**config.mk**
```make
export PLATFORM = asap7
export DESIGN_NAME = bit_serial_alu_seq
export DESIGN_NICKNAME = d
export VERILOG_FILES = /design/src/rtl/bit_serial_pkg.sv /design/src/rtl/fullAdder_1bit.sv /design/src/rtl/bit_serial_alu_seq.sv
export SDC_FILE = /design/constraint.sdc
export NUM_CORES = 1
export LEC_CHECK = 0
export BUFFER_PORTS_ARGS = -buffer_cell BUFx2_ASAP7_75t_R
export CAP_MARGIN = 20
export CELL_PAD_IN_SITES_DETAIL_PLACEMENT = 0
export CELL_PAD_IN_SITES_GLOBAL_PLACEMENT = 1
export CORE_MARGIN = 2.5
export CORE_UTILIZATION = 49
export CORNER = BC
export DETAILED_ROUTE_END_ITERATION = 16
export PLACE_DENSITY = 0.94
export SLEW_MARGIN = 20
export SYNTH_ARGS = -nofsm -noshare
export SYNTH_HDL_FRONTEND = slang
export SYNTH_SLANG_ARGS = --single-unit
```
**constraint.sdc**
```tcl
# times in ps, capacitances in fF
create_clock -name clk -period 300 [get_ports clk]
set_input_delay 45 -clock clk [delete_from_list [all_inputs] [get_ports clk]]
set_output_delay 45 -clock clk [all_outputs]
set_load 5 [all_outputs]
```
**src/rtl/bit_serial_pkg.sv**
```systemverilog
// Shared definitions for the bit-serial add/subtract sequencer.
package bit_serial_pkg;

    localparam int unsigned DEFAULT_WIDTH = 64;

    typedef enum logic [1:0] {
        IDLE,
        RUN,
        DONE
    } seq_state_t;

endpackage

```
**src/rtl/fullAdder_1bit.sv**
```systemverilog
// Single 1-bit full-adder cell, time-shared across every bit position.
module fullAdder_1bit #(
    parameter int unsigned GATE_DELAY = 1
) (
    input  logic a,
    input  logic b,
    input  logic cin,
    output logic sum,
    output logic cout
);

    // GATE_DELAY only annotated the legacy gate-level model; the logic is the same either way.
    if (GATE_DELAY == 0) begin : g_zero_delay
        assign sum  = a ^ b ^ cin;
        assign cout = (a & b) | (cin & (a ^ b));
    end else begin : g_annotated_delay
        assign sum  = a ^ b ^ cin;
        assign cout = (a & b) | (cin & (a ^ b));
    end

endmodule

```
**src/rtl/bit_serial_alu_seq.sv**
```systemverilog
// WIDTH-bit add/subtract through one shared full-adder cell, LSB first, one bit per clock.
// Define BIT_SERIAL_FLAGS_EN to enable the overflow/zero/negative flags.
module bit_serial_alu_seq
    import bit_serial_pkg::*;
#(
    parameter int unsigned WIDTH = DEFAULT_WIDTH
) (
    input  logic             clk,
    input  logic             reset,
    input  logic             start,
    input  logic             sub,
    input  logic [WIDTH-1:0] a,
    input  logic [WIDTH-1:0] b,
    output logic             busy,
    output logic             done,
    output logic [WIDTH-1:0] result,
    output logic             carry,
    output logic             overflow,
    output logic             zero,
    output logic             negative
);

    localparam int unsigned    CW   = (WIDTH > 1) ? $clog2(WIDTH) : 1;
    localparam logic [CW-1:0]  LAST = CW'(WIDTH - 1);

    seq_state_t       state, state_nxt;
    logic [WIDTH-1:0] op_a, op_b;
    logic [WIDTH-1:0] result_nxt;
    logic [CW-1:0]    bit_cnt;
    logic             carry_q;
    logic             cell_sum, cell_cout;
    logic             last_bit;

    assign last_bit   = (bit_cnt == LAST);
    assign result_nxt = {cell_sum, result[WIDTH-1:1]};

    fullAdder_1bit #(
        .GATE_DELAY(0)
    ) u_cell (
        .a    (op_a[0]),
        .b    (op_b[0]),
        .cin  (carry_q),
        .sum  (cell_sum),
        .cout (cell_cout)
    );

    always_ff @(posedge clk) begin
        if (reset) state <= IDLE;
        else       state <= state_nxt;
    end

    always_comb begin
        state_nxt = state;
        case (state)
            IDLE:    if (start)    state_nxt = RUN;
            RUN:     if (last_bit) state_nxt = DONE;
            DONE:                  state_nxt = IDLE;
            default:               state_nxt = IDLE;
        endcase
    end

    always_comb begin
        busy = (state != IDLE);
        done = (state == DONE);
    end

    // Subtraction is A + ~B + 1: invert B on load and seed the carry with 1.
    always_ff @(posedge clk) begin
        if (reset) begin
            op_a    <= '0;
            op_b    <= '0;
            bit_cnt <= '0;
            carry_q <= 1'b0;
            result  <= '0;
            carry   <= 1'b0;
        end else begin
            case (state)
                IDLE: begin
                    if (start) begin
                        op_a    <= a;
                        op_b    <= sub ? ~b : b;
                        carry_q <= sub;
                        bit_cnt <= '0;
                        result  <= '0;
                    end
                end
                RUN: begin
                    result  <= result_nxt;
                    op_a    <= op_a >> 1;
                    op_b    <= op_b >> 1;
                    carry_q <= cell_cout;
                    if (last_bit) carry   <= cell_cout;
                    else          bit_cnt <= bit_cnt + 1'b1;
                end
                default: ;
            endcase
        end
    end

`ifdef BIT_SERIAL_FLAGS_EN
    logic msb_cin, zero_q, negative_q;

    // carry-in of the MSB is still in carry_q on the last RUN cycle
    always_ff @(posedge clk) begin
        if (reset) begin
            msb_cin    <= 1'b0;
            zero_q     <= 1'b0;
            negative_q <= 1'b0;
        end else if (state == RUN && last_bit) begin
            msb_cin    <= carry_q;
            zero_q     <= (result_nxt == '0);
            negative_q <= cell_sum;
        end
    end

    assign overflow = msb_cin ^ carry;
    assign zero     = zero_q;
    assign negative = negative_q;
`else
    assign overflow = 1'b0;
    assign zero     = 1'b0;
    assign negative = 1'b0;
`endif

endmodule

```
## After elaboration in Yosys (flattened, before gate mapping)

Cells that the tools add are included.

- $add $sub $neg: 1
- Equal/unequal tests: 6
- Mux-type cells: 15
- Bitwise operators: 6
- Reductions and logical operators: 7

Operators with widths:

| cell | number |
|---|---|
| 64-bit case mux with 2 select lines | 3 |
| 64-bit 2-to-1 mux | 4 |
| 64-bit inverter | 1 |
| 6-bit 2-to-1 mux | 2 |
| 6-bit case mux with 2 select lines | 1 |
| 6-bit by 1-bit adder with 6-bit output (second input constant) | 1 |
| 6-bit equality test (second input constant) | 1 |
| 2-bit inequality test (second input constant) | 3 |
| 2-bit AND reduction | 3 |
| 2-bit 2-to-1 mux | 2 |
| 2-bit case mux with 2 select lines | 1 |
| 2-bit nonzero test | 2 |
| 3-bit AND reduction | 1 |
| 1-bit AND | 2 |
| 2-bit by 1-bit equality test with 1-bit output (second input constant) | 1 |
| 2-bit equality test (second input constant) | 1 |
| 2-bit logical NOT | 1 |
| 1-bit case mux with 2 select lines | 1 |
| 1-bit XOR | 2 |
| 1-bit 2-to-1 mux | 1 |
| 1-bit bitwise OR | 1 |

- Register bits after elaboration: 202
- Input bits: 132
- Output and inout port bits: 70
- Logic and storage cells: 42

## Logic depth before layout (Yosys ltp)

Gate-level depths: netlist (run 1).

- Depth after elaboration: 4
- Mapped depth: 7

## Cells and area by module

From an unflattened synthesis (run 1), not the netlist that was laid out.

- Cells, all modules: 1067
- Area total of the unflattened synthesis: 141.382 sq um

Modules (own cells, without submodules):

| module | instances | cells an instance | area an instance (sq um) |
|---|---|---|---|
| bit_serial_alu_seq | 1 | 1064 | 141.032 |
| fullAdder_1bit | 1 | 3 | 0.350 |

## Worst setup path before layout (run 1)

Ideal clock, no wire load.

- Kind: flip-flop to output port
- Start: register state[0]
- End: output done
- Data arrival time: 129.0 ps
- Required time: 255.0 ps
- Slack: 126.0 ps
- Stages on the path, launching flop included: 5
- Buffers on the path: 3
- Path through: DFFHQNx1 > BUFx4f > BUFx3 > BUFx2 > AND2x2

- Word-level cells in the longest chain between the ends: 1

RTL lines:

| item | line | text |
|---|---|---|
| from (decl) | bit_serial_alu_seq.sv:26 | `seq_state_t state, state_nxt;` |
| from (signal assigned) | bit_serial_alu_seq.sv:49 | `else state <= state_nxt;` |
| 2-bit equality test | bit_serial_alu_seq.sv:64 | `done = (state == DONE);` |
| to (decl) | bit_serial_alu_seq.sv:15 | `output logic done,` |

Every way passes these cells.

## Final worst setup path (run 1)

Same ends and word-level chain as after synthesis.

==> metrics.md, run 1 <==
| Metric | Value |
|---|---|
| Average cell area after synthesis | roughly 0.15 um2 |
| Critical path startpoint category | register |
| Wire per inst | roughly 2.4 um |
| Die Wd | around 22 um |
| Post-CTS Setup Inserts | 0 |
| R2R Path End | op_a[22] |
| Port Buffer Count | a little under 200 |
| Num CTS Buffers | 24 |
| M4 WL post-DR | about 400 um |
| H-tree depth | 1 |
| Minimum clock period | just under 300 ps |
| P_sw | 579 uW |
| Synth cell count leaders | DFFHQNx1, INVx1, BUFx2 |
| Mapped cell area | roughly 140 um2 |
| Part of the power in registers | 48.3% |
| Worst-path fanout max | 66 |
| Crit path largest cell delay | around 52 ps |
| Gr usage total | under 10% |
| Clock power share | 34.9% |
| DRC violation count after routing | 0 |
| Worst skew pair latency | between 60 and 70 ps |
| Hold Path Stages | 3 |
| Worst-Margin Slew | 163 ps |
| F_max | around 3400 MHz |
| P_int | ~1.8 mW |
| Delay-heaviest family, CP | flip-flops |
| VDD IR max | around 0.0054 V |
| Synth Flop Type | DFFHQNx1 |
| Starting Density | 50.5% |
| Placed insts | approximately 1200 |
| Switching portion of total power | 24.7% |
| Post-synth top area cell | DFFHQNx1 |
| DP HPWL | around 2100 um |
| Setup slack, reg-to-reg | around 46 ps |
| Final setup viols | 0 |
| CTS tree | done |
| Max Buffers Root-to-Sink | 3 |
| Cts hold-fix bufs | 40 |
| Area growth from synthesis to layout | 15.2% |
| Worst-path clk slew | about 13 ps |
| First-pass GRT wire length | approximately 4700 um |
| Share of cells above drive strength 1 | between 30 and 40% |
| Final ANT Viol Nets | 0 |
| Yosys warning count | 1 |
| IO Pins | between 200 and 250 |
| Reg2Reg Depth | 4 |
| Yosys top cell area share | roughly 42% |
| Clock Root Buffer | BUFx4 |
| # diodes | 0 |
| HP Start | reset |
| Die Y | ~22 um |
| Slowest-stage cell, CP | DFFHQNx2 |
| Leakage power | 86.8 nW |
| Worst relative slew slack | around half |
| Asr flop ratio synth | 0% |
| Post-CTS sizing | 0 |
| Worst Hold End | op_b[8] |
| CTS Sinks | about 200 |
| Buf+Inv Stages, Crit Path | 2 |
| Setup_tns | 0 ps |
| RSZ-0062 raised after global routing | no |
| Final GP Congestion | 0.523 |
| Most frequent cell after synthesis | DFFHQNx1 |
| Flops & latches, synth | about 200 |
| Final hold vios | 0 |
| Slew Limit Fails | 0 |
| Gr ovfl total | 0 |
| Final core utilization | 58.2% |
| Post-synthesis instance total | 939 |
| TritonRoute pass-1 iters | 4 |
| Register area share after synthesis | a little over two fifths |
| Via count | between 9000 and 10000 |
| Drt via density | around 7.7 |
| M3 routed WL | 1410 um |
| Netlist cell types | 31 |
| Final worst path period share | 96.7% |
| Status | complete, no violations |
| Skew final | around 4.4 ps |
| Final wirelength | between 3000 and 4000 um |
| Largest cells by area after synthesis | DFFHQNx1, AOI211x1, XNOR2x2 |
| Non-Filler Instances | around 1300 |
| WL M2 | between 1000 and 1500 um |
| CP Data Arrival Time | 245 ps |
| Drt first-iter violations | 421 |
| PwrDens | between 10000 and 15000 nW/um2 |
| Site Rows | 61 |
| Logic pwr share | between 10% and 20% |
| Critical path class | register to output pin |
| R2R Path Start | state[0] |
| Pin count of the biggest net entering global routing | between 100 and 150 |
| Die ar. | ~480 um2 |
| Hold Crit Class | input port to register |
| CP cell instances | BUFx6f, AND2x2, BUFx2 |
| Crit end category | output pin |
| Worst EP required | 255 ps |
| Vias in the first global route | around 9000 |
| Core footprint | around 280 um2 |
| Fin nets | between 1000 and 1500 |
| Max-cap violation count | 0 |
## layout by cell type, fill, tap and decap left out, drive strengths merged
master	count
AOI211	65
DFFHQN	202
XNOR2	63
BUF	307
OR3	3
TIELO	3
INV	138
NAND2	4
FA	1
AND2	6
AO221	63
AO22	65
OR4	4
AO21	3
AND3	3
OA211	64
OR2	2
OA21	1
AOI22	3
NOR2	3
OAI21	68
NOR3	1
XOR2	1
AOI21	2
AO32	64
## area by class of cell
cell class	count	area [um2]
inverters	137	6.02
fillers	1313	116
clock buffers	40	5.63
flip-flops and latches	202	58.9
clock inverters	1	0.117
repair buffers	267	20.6
well taps	122	3.56
multi-input cells	489	65.9
tie cells	3	0.131
## state kept, by name (all words and copies together) (netlist names)
signal and flops:
carry 1, op_a 64, result 64, state 2
bit_cnt 6, op_b 64, carry_q 1
## tightest hold or removal path: cells and delay by family
kind                   cells  cell delay [ps]
buffers and inverters      2               22
AOI/OAI and AO/OA          1               17
## per-layer routing
metal	share of wire (%)	GRT usage, %
M2	36	15.7
M3	46	14.0
M4	13	3.69
M5	5.6	2.36
M6	0	0
M7	0	0
## per-stage QoR
stage / power, mW / hold WS (ps) / cell area [um2] / setup WS, ps
CTS: 2.36 / 0.0399 / 160 / 23.5
floorplan: 1.48 / 38.2 / 140 / 126
global route: 2.41 / 0.00914 / 161 / 3.97
finish: 2.35 / 3.41 / 161 / 10.0
global placement: 1.54 / 39.3 / 151 / 63.0
detailed placement: 1.54 / 39.3 / 151 / 58.2
## logic make-up after synthesis
kind of cell	after synthesis	share of synthesized area [%]
AO/OA/AOI/OAI	398	37.9
XOR/XNOR	64	7.35
adder cells (fa/ha/maj)	1	0.146
buffers and inverters	247	10.6
flip-flops	202	42.2
other	1	0.0313
AND/OR/NAND/NOR	26	1.73
## power by group through the flow
stage	clock network (mW)	registers [mW]	logic, mW
global route	0.861	1.14	0.412
floorplan	0	1.16	0.325
CTS	0.831	1.14	0.392
global placement	0	1.16	0.375
finish	0.820	1.13	0.393
detailed placement	0	1.16	0.378
## how the worst max path moves through the flow
stage | start | slack [ps] | end | cells after the start
6_report | state[0] | 10 | done | 3
5_1_grt | state[0] | 4 | done | 3
3_3_place_gp | state[0] | 63 | op_a[15] | 4
2_1_floorplan | state[0] | 126 | done | 4
3_5_place_dp | state[0] | 58 | op_a[17] | 4
4_1_cts | state[0] | 23 | done | 3
No activity file was read; power rests on OpenSTA's default activity.
==> run 2, diff against run 1 <==
--- a/config.mk
+++ b/config.mk
@@ -5,6 +5,7 @@
 export SDC_FILE = /design/constraint.sdc
 export NUM_CORES = 1
 export LEC_CHECK = 0
+export ABC_AREA = 1
 export BUFFER_PORTS_ARGS = -buffer_cell BUFx2_ASAP7_75t_R
 export CAP_MARGIN = 20
 export CELL_PAD_IN_SITES_DETAIL_PLACEMENT = 0
@@ -13,7 +14,7 @@
 export CORE_UTILIZATION = 49
 export CORNER = BC
 export DETAILED_ROUTE_END_ITERATION = 16
-export PLACE_DENSITY = 0.94
+export PLACE_DENSITY = 0.95
 export SLEW_MARGIN = 20
 export SYNTH_ARGS = -nofsm -noshare
 export SYNTH_HDL_FRONTEND = slang
==> run 2 against run 1 <==
  * Sequential power hardly changed
  * Hold slack better by 1.6 ps
  * Total power grew 8.7%
  * Global-route usage barely moved
  * First-iteration DRC count decreased by 33%
  * Setup slack gained 18 ps
  * Fmax is 6.8% higher
  * Count of clock-buffer cells in the layout increased by 3
  * Critical path type unchanged
  * Sequential share of layout area decreased by 2.5 points
  * Routed wire length grew 2.6%
  * Combinational power is 23% higher
  * Final cell count increased by 13%
==> metrics.md, run 2 <==
| Metric | Value |
|---|---|
| Most common cell after layout, fill and taps aside | BUFx2 |
| CP Data Arrival Time | roughly 230 ps |
| Asr flop ratio synth | 0% |
| Register area share after synthesis | 39.9% |
| Post-synth top area cell | DFFHQNx1 |
| Compound-Gate Fraction of Synth Area | between 30% and 40% |
| Via count | 10120 |
| # diodes | 0 |
| Adder-cell share of the synthesized area | less than 1% |
| RSZ-0062 raised after global routing | no |
| Share of cells above drive strength 1 | between 30% and 40% |
| Final worst path period share | 90.5% |
| R2R Path End | op_a[46] |
| Synth cell count leaders | DFFHQNx1, AOI21x1, AO21x1 |
| TritonRoute pass-1 iters | 4 |
| Mapped cell area | 148 um2 |
| Skew final | about 4.7 ps |
| Num CTS Buffers | 25 |
| Average cell area after synthesis | about 0.14 um2 |
| Starting Density | about half |
| Critical Path Start | state[0] |
| Worst skew pair latency | just over 70 ps |
| Yosys warning count | 1 |
| Site Rows | between 60 and 70 |
| Final wirelength | about 3100 um |
| Worst-path fanout max | 43 |
| Largest cells by area after synthesis | DFFHQNx1, AOI21x1, AO21x1 |
| Core footprint | slightly below 300 um2 |
| Crit end category | output pin |
| DP HPWL | 2190 um |
| Setup_tns | 0 ps |
| Slew Limit Fails | 0 |
| IO Pins | between 200 and 250 |
| First-pass GRT wire length | about 5000 um |
| Worst-Margin Slew | approximately 180 ps |
| Status | complete, no violations |
| Flops & latches, synth | 202 |
| PwrDens | around 15000 nW/um2 |
| Worst EP required | between 200 and 300 ps |
| Drt via density | a little over 7 |
| Drt first-iter violations | roughly 280 |
| Hold Crit Class | input port to register |
| Final ANT Viol Nets | 0 |
| Die ar. | roughly 500 um2 |
| Gr usage total | 7.31% |
| XOR/XNOR Fraction of Synth Area | 7.17% |
| Cts hold-fix bufs | 62 |
| DRC violation count after routing | 0 |
| Non-Filler Instances | around 1400 |
| Max-cap violation count | 0 |
| Worst relative slew slack | 43.5% |
| Synth Flop Type | DFFHQNx1 |
| H-tree depth | 1 |
| Pin count of the biggest net entering global routing | 84 |
| R2R Path Start | state[0] |
| Setup slack, reg-to-reg | between 50 and 60 ps |
| Die Wd | around 22 um |
| Final hold vios | 0 |
| Leakage power | between 100 and 150 nW |
| Placed insts | ~1300 |
| Wire per inst | roughly 2.2 um |
| Worst-path clk slew | 12 ps |
| Fin nets | around 1400 |
| Port Buffer Count | slightly below 200 |
| Critical path class | register to output pin |
| Most frequent cell after synthesis | DFFHQNx1 |
| Yosys top cell area share | between 30% and 40% |
| Vias in the first global route | around 9500 |
| Netlist cell types | 27 |
| CTS Sinks | ~200 |
| Minimum clock period | 272 ps |
| HP Start | a[0] |
| Critical path startpoint category | register |
| Reg2Reg Depth | 5 |
| Die Y | around 22 um |
| Post-CTS sizing | 0 |
| Max Buffers Root-to-Sink | 3 |
| Fill cells | 1464 |
| Gr ovfl total | 0 |
| Post-synthesis instance total | approximately 1100 |
| VDD IR max | ~0.0050 V |
| Area share of and/or/nand/nor cells after synthesis | 9.67% |
| Top Registers | op_a (64), op_b (64), result (64) |
| Post-CTS Setup Inserts | 0 |
| Most frequent cells in the layout | BUFx2, DFFHQNx1, AOI21x1, AO21x1, INVx1 |
| Largest family of logic cells by synthesized area | compound AO/OA/AOI/OAI gates |
| Area growth from synthesis to layout | 17.0% |
| Final setup viols | 0 |
| Clock Root Buffer | BUFx4 |
| CTS tree | done |
| Worst Setup EP | done |
| Final core utilization | 58.8% |
| Final GP Congestion | ~0.53 |
| F_max | 3680 MHz |
## run 2: cell count changes after synthesis, sizes merged, moves of 65 or more
| cell | before | now |
|---|---|---|
| NAND2 | 4 | 70 |
| AOI211 | 65 | 0 |
| AOI21 | 2 | 133 |
| NOR2 | 3 | 74 |
| OA21 | 1 | 66 |
| AO21 | 3 | 129 |
## run 2: cell families after synthesis
kind of cell	count (synthesis)
AOI/OAI and AO/OA	461
xor gates and xnor gates	66
adders and majority gates	1
buffers and inverters	183
DFF	202
other	1
and+or+nand+nor	157
## run 2: worst min-delay path by stage
stage	to	slack, ps	cells past startpoint
final	op_a[0]	5	3
after global routing	op_a[0]	0.08	3
after CTS	op_a[36]	0.1	4
after detailed placement	op_b[54]	44	2
after global placement	op_b[15]	44	2
after floorplan	op_b[1]	43	2
## run 2: area by class of cell
cell class	count	area (um2)	area share, %
multi-input combinational	685	76.9	44.5
inverter	81	3.63	2.10
timing repair buffer	289	22.8	13.2
tap	126	3.67	2.13
clock inverter	2	0.175	0.101
clock buffer	43	6.60	3.82
sequential	202	58.9	34.1
tie	3	0.131	0.0759
## run 2: through the flow
step	cell area (um2)	power [mW]	hold slack (ps)	setup WS (ps)
after floorplan	148	1.55	43.0	139
after global placement	161	1.62	43.8	57.2
after detailed placement	161	1.62	44.1	54.6
after CTS	173	2.56	0.141	23.6
after global routing	173	2.62	0.0841	12.6
final	173	2.55	5.04	28.5
## run 2: routing by layer
layer | vias up | track usage [%] | routed length [um] | share of wire (%)
M7 | - | 0 | 0 | 0
M6 | 0 | 0 | 0 | 0
M5 | 0 | 2.07 | 154 | 4.9
M4 | 147 | 3.35 | 329 | 10
M3 | 490 | 14.2 | 1470 | 47
M2 | 5412 | 16.0 | 1190 | 38
M1 | 4071 | - | - | -
## run 2: worst max-delay path, cell delays in order, from the launching register on
cell	delay [ps]
DFFHQNx1	43
INVx2	30
BUFx3	39
NOR2x1	16
BUFx2	23
## run 2: power breakdown
group / internal (mW) / leakage (nW) / switching, mW
Sequential: 1.10 / 32.7 / 0.0340
Clock: 0.558 / 5.77 / 0.380
Combinational: 0.241 / 62.9 / 0.242
==> run 3, diff against run 2 <==
--- a/config.mk
+++ b/config.mk
@@ -11,10 +11,10 @@
 export CELL_PAD_IN_SITES_DETAIL_PLACEMENT = 0
 export CELL_PAD_IN_SITES_GLOBAL_PLACEMENT = 1
 export CORE_MARGIN = 2.5
-export CORE_UTILIZATION = 49
+export CORE_UTILIZATION = 41
 export CORNER = BC
 export DETAILED_ROUTE_END_ITERATION = 16
-export PLACE_DENSITY = 0.95
+export PLACE_DENSITY = 0.86
 export SLEW_MARGIN = 20
 export SYNTH_ARGS = -nofsm -noshare
 export SYNTH_HDL_FRONTEND = slang
==> constraint.sdc (replaced) <==
# times in ps, capacitances in fF
create_clock -name clk -period 230 [get_ports clk]
set_input_delay 34.5 -clock clk [delete_from_list [all_inputs] [get_ports clk]]
set_output_delay 34.5 -clock clk [all_outputs]
set_load 5 [all_outputs]
==> run 3 against run 2 <==
  * Core utilization is 7.2 points lower
  * Total power is 28% higher
  * Clock skew is 0.33 ps higher
==> metrics.md, run 3 (same netlist as run 2, synthesis figures left out) <==
| Metric | Value |
|---|---|
| Status | complete, no violations |
| Worst-path fanout max | 64 |
| Port Buffer Count | between 150 and 200 |
| Via count | 10646 |
| Total power | between 3 and 4 mW |
| Critical path startpoint category | register |
| P_sw | approximately 850 uW |
| Most common cell after layout, fill and taps aside | BUFx2 |
| Max Buffers Root-to-Sink | 3 |
| CP cell instances | INVx2, BUFx12f, NOR2x1, BUFx3 |
| Final worst path period share | roughly 95% |
| Die ar. | roughly 580 um2 |
| Max-cap violation count | 0 |
| Worst-Margin Slew | around 100 ps |
| Final ANT Viol Nets | 0 |
| Drt via density | 6.78 |
| CP Data Arrival Time | 183 ps |
| Placed insts | 1343 |
| WHS | between 3 and 4 ps |
| Crit end category | output pin |
| Critical path class | register to output pin |
| Minimum clock period | roughly 220 ps |
| Delay-heaviest family, CP | buffers and inverters |
| Worst-path clk slew | between 10 and 15 ps |
| Gr ovfl total | 0 |
| Hold Crit Class | input port to register |
| M4 WL post-DR | ~310 um |
| CTS Sinks | between 200 and 250 |
| Die Y | 24.0 um |
| Post-Place Worst Slack | 29.9 ps |
| VDD IR max | roughly 0.005 V |
| Final worst slack | 12.6 ps |
| Placed cell areas | ~160 um2 |
| Core footprint | about 350 um2 |
| Vias in the first global route | between 10000 and 15000 |
| Buf+Inv Stages, Crit Path | 3 |
| Part of the power in registers | between 40% and 50% |
| Slowest-stage cell, CP | DFFHQNx1 |
| WL M2 | about 1300 um |
| TritonRoute pass-1 iters | 4 |
| Pin count of the biggest net entering global routing | 65 |
| RSZ-0062 raised after global routing | no |
| Gr usage total | about 6.7% |
| Worst EP required | between 150 and 200 ps |
| Final instance area | around 180 um2 |
| Setup_tns | 0 ps |
| Starting Density | around two fifths |
| Switching portion of total power | a little over a quarter |
| P_int | about 2.4 mW |
| Fill cells | 1655 |
| First-pass GRT wire length | 5230 um |
| # diodes | 0 |
| Most frequent cells in the layout | BUFx2, DFFHQNx1, AOI21x1, AO21x1, INVx1 |
| Wire per inst | about 2.1 um |
| DRC violation count after routing | 0 |
| Final hold vios | 0 |
| H-tree depth | 1 |
| Top Registers | op_a (64), op_b (64), result (64) |
| Die Wd | around 24 um |
| Crit path largest cell delay | between 40 and 50 ps |
| Final wirelength | about 3300 um |
| Final GP Congestion | 0.539 |
| DP HPWL | 2240 um |
| M3 routed WL | 1530 um |
| Leakage power | roughly 110 nW |
| Num CTS Buffers | 24 |
| Share of cells above drive strength 1 | between 40 and 50% |
| Drt first-iter violations | slightly above 200 |
| Non-Filler Instances | between 1500 and 2000 |
| IO Pins | 202 |
| Final core utilization | between 50% and 60% |
| Worst relative slew slack | ~68% |
| Area growth from synthesis to layout | 23.1% |
| Clock Root Buffer | BUFx4 |
| F_max | between 4000 and 5000 MHz |
| Skew final | around 5 ps |
| CTS tree | done |
| Worst skew pair latency | slightly above 70 ps |
| Logic pwr share | 20.7% |
| Fin nets | 1549 |
| Clock power share | between 30% and 40% |
| PwrDens | 18000 nW/um2 |
| Final setup viols | 0 |
| Slew Limit Fails | 0 |
| Site Rows | 69 |
## run 3: worst paths after layout
check                              start  slack, ps  depth (start not counted)    endpoint
worst max-delay path            state[0]         13                          4        done
worst min-delay path               b[61]          3                          4    op_b[61]
worst max register to register  state[0]         24                          7  result[24]
worst min register to register  op_a[59]         44                          2    op_a[58]
## run 3: routing by layer
metal  global-route usage (%)  vias up  share of wire (%)
M1                          -     4327                  -
M2                       14.9     5637                 39
M3                       12.9      525                 46
M4                       2.43      153                9.3
M5                       2.44        2                5.9
M6                          0        2                  0
M7                          0        -                  0
## run 3: power by group through the flow
stage               Clock [mW]  Sequential (mW)  Combinational [mW]
global route              1.18             1.48               0.706
global placement             0             1.51               0.598
floorplan                    0             1.51               0.521
finish                    1.12             1.47               0.676
CTS                       1.14             1.47               0.671
detailed placement           0             1.51               0.601
## run 3: worst register-to-register path, stage delays in order, from the launching register on
cell and delay [ps]:
DFFHQNx1 42, INVx2 12, BUFx3 17, NAND2x2 24, INVx3 24, BUFx6f 30, AOI22x1 42, NOR2x1 10
## run 3: timing repair
item,4_1_cts,5_1_grt
gates resized for setup,6,1
endpoints found under the setup margin,1,1
endpoints found under the hold margin,126,9
hold buffers,173,9
setup buffers,1,2
## run 3: area by class of cell
cell class | count | area [um2] | share of cell area, %
flip-flops and latches | 202 | 58.9 | 32.4
tie cells | 3 | 0.131 | 0.0722
clock buffers | 42 | 6.07 | 3.34
multi-input cells | 685 | 76.9 | 42.3
inverters | 81 | 3.63 | 2.00
repair buffers | 419 | 32.1 | 17.7
well taps | 138 | 4.02 | 2.21
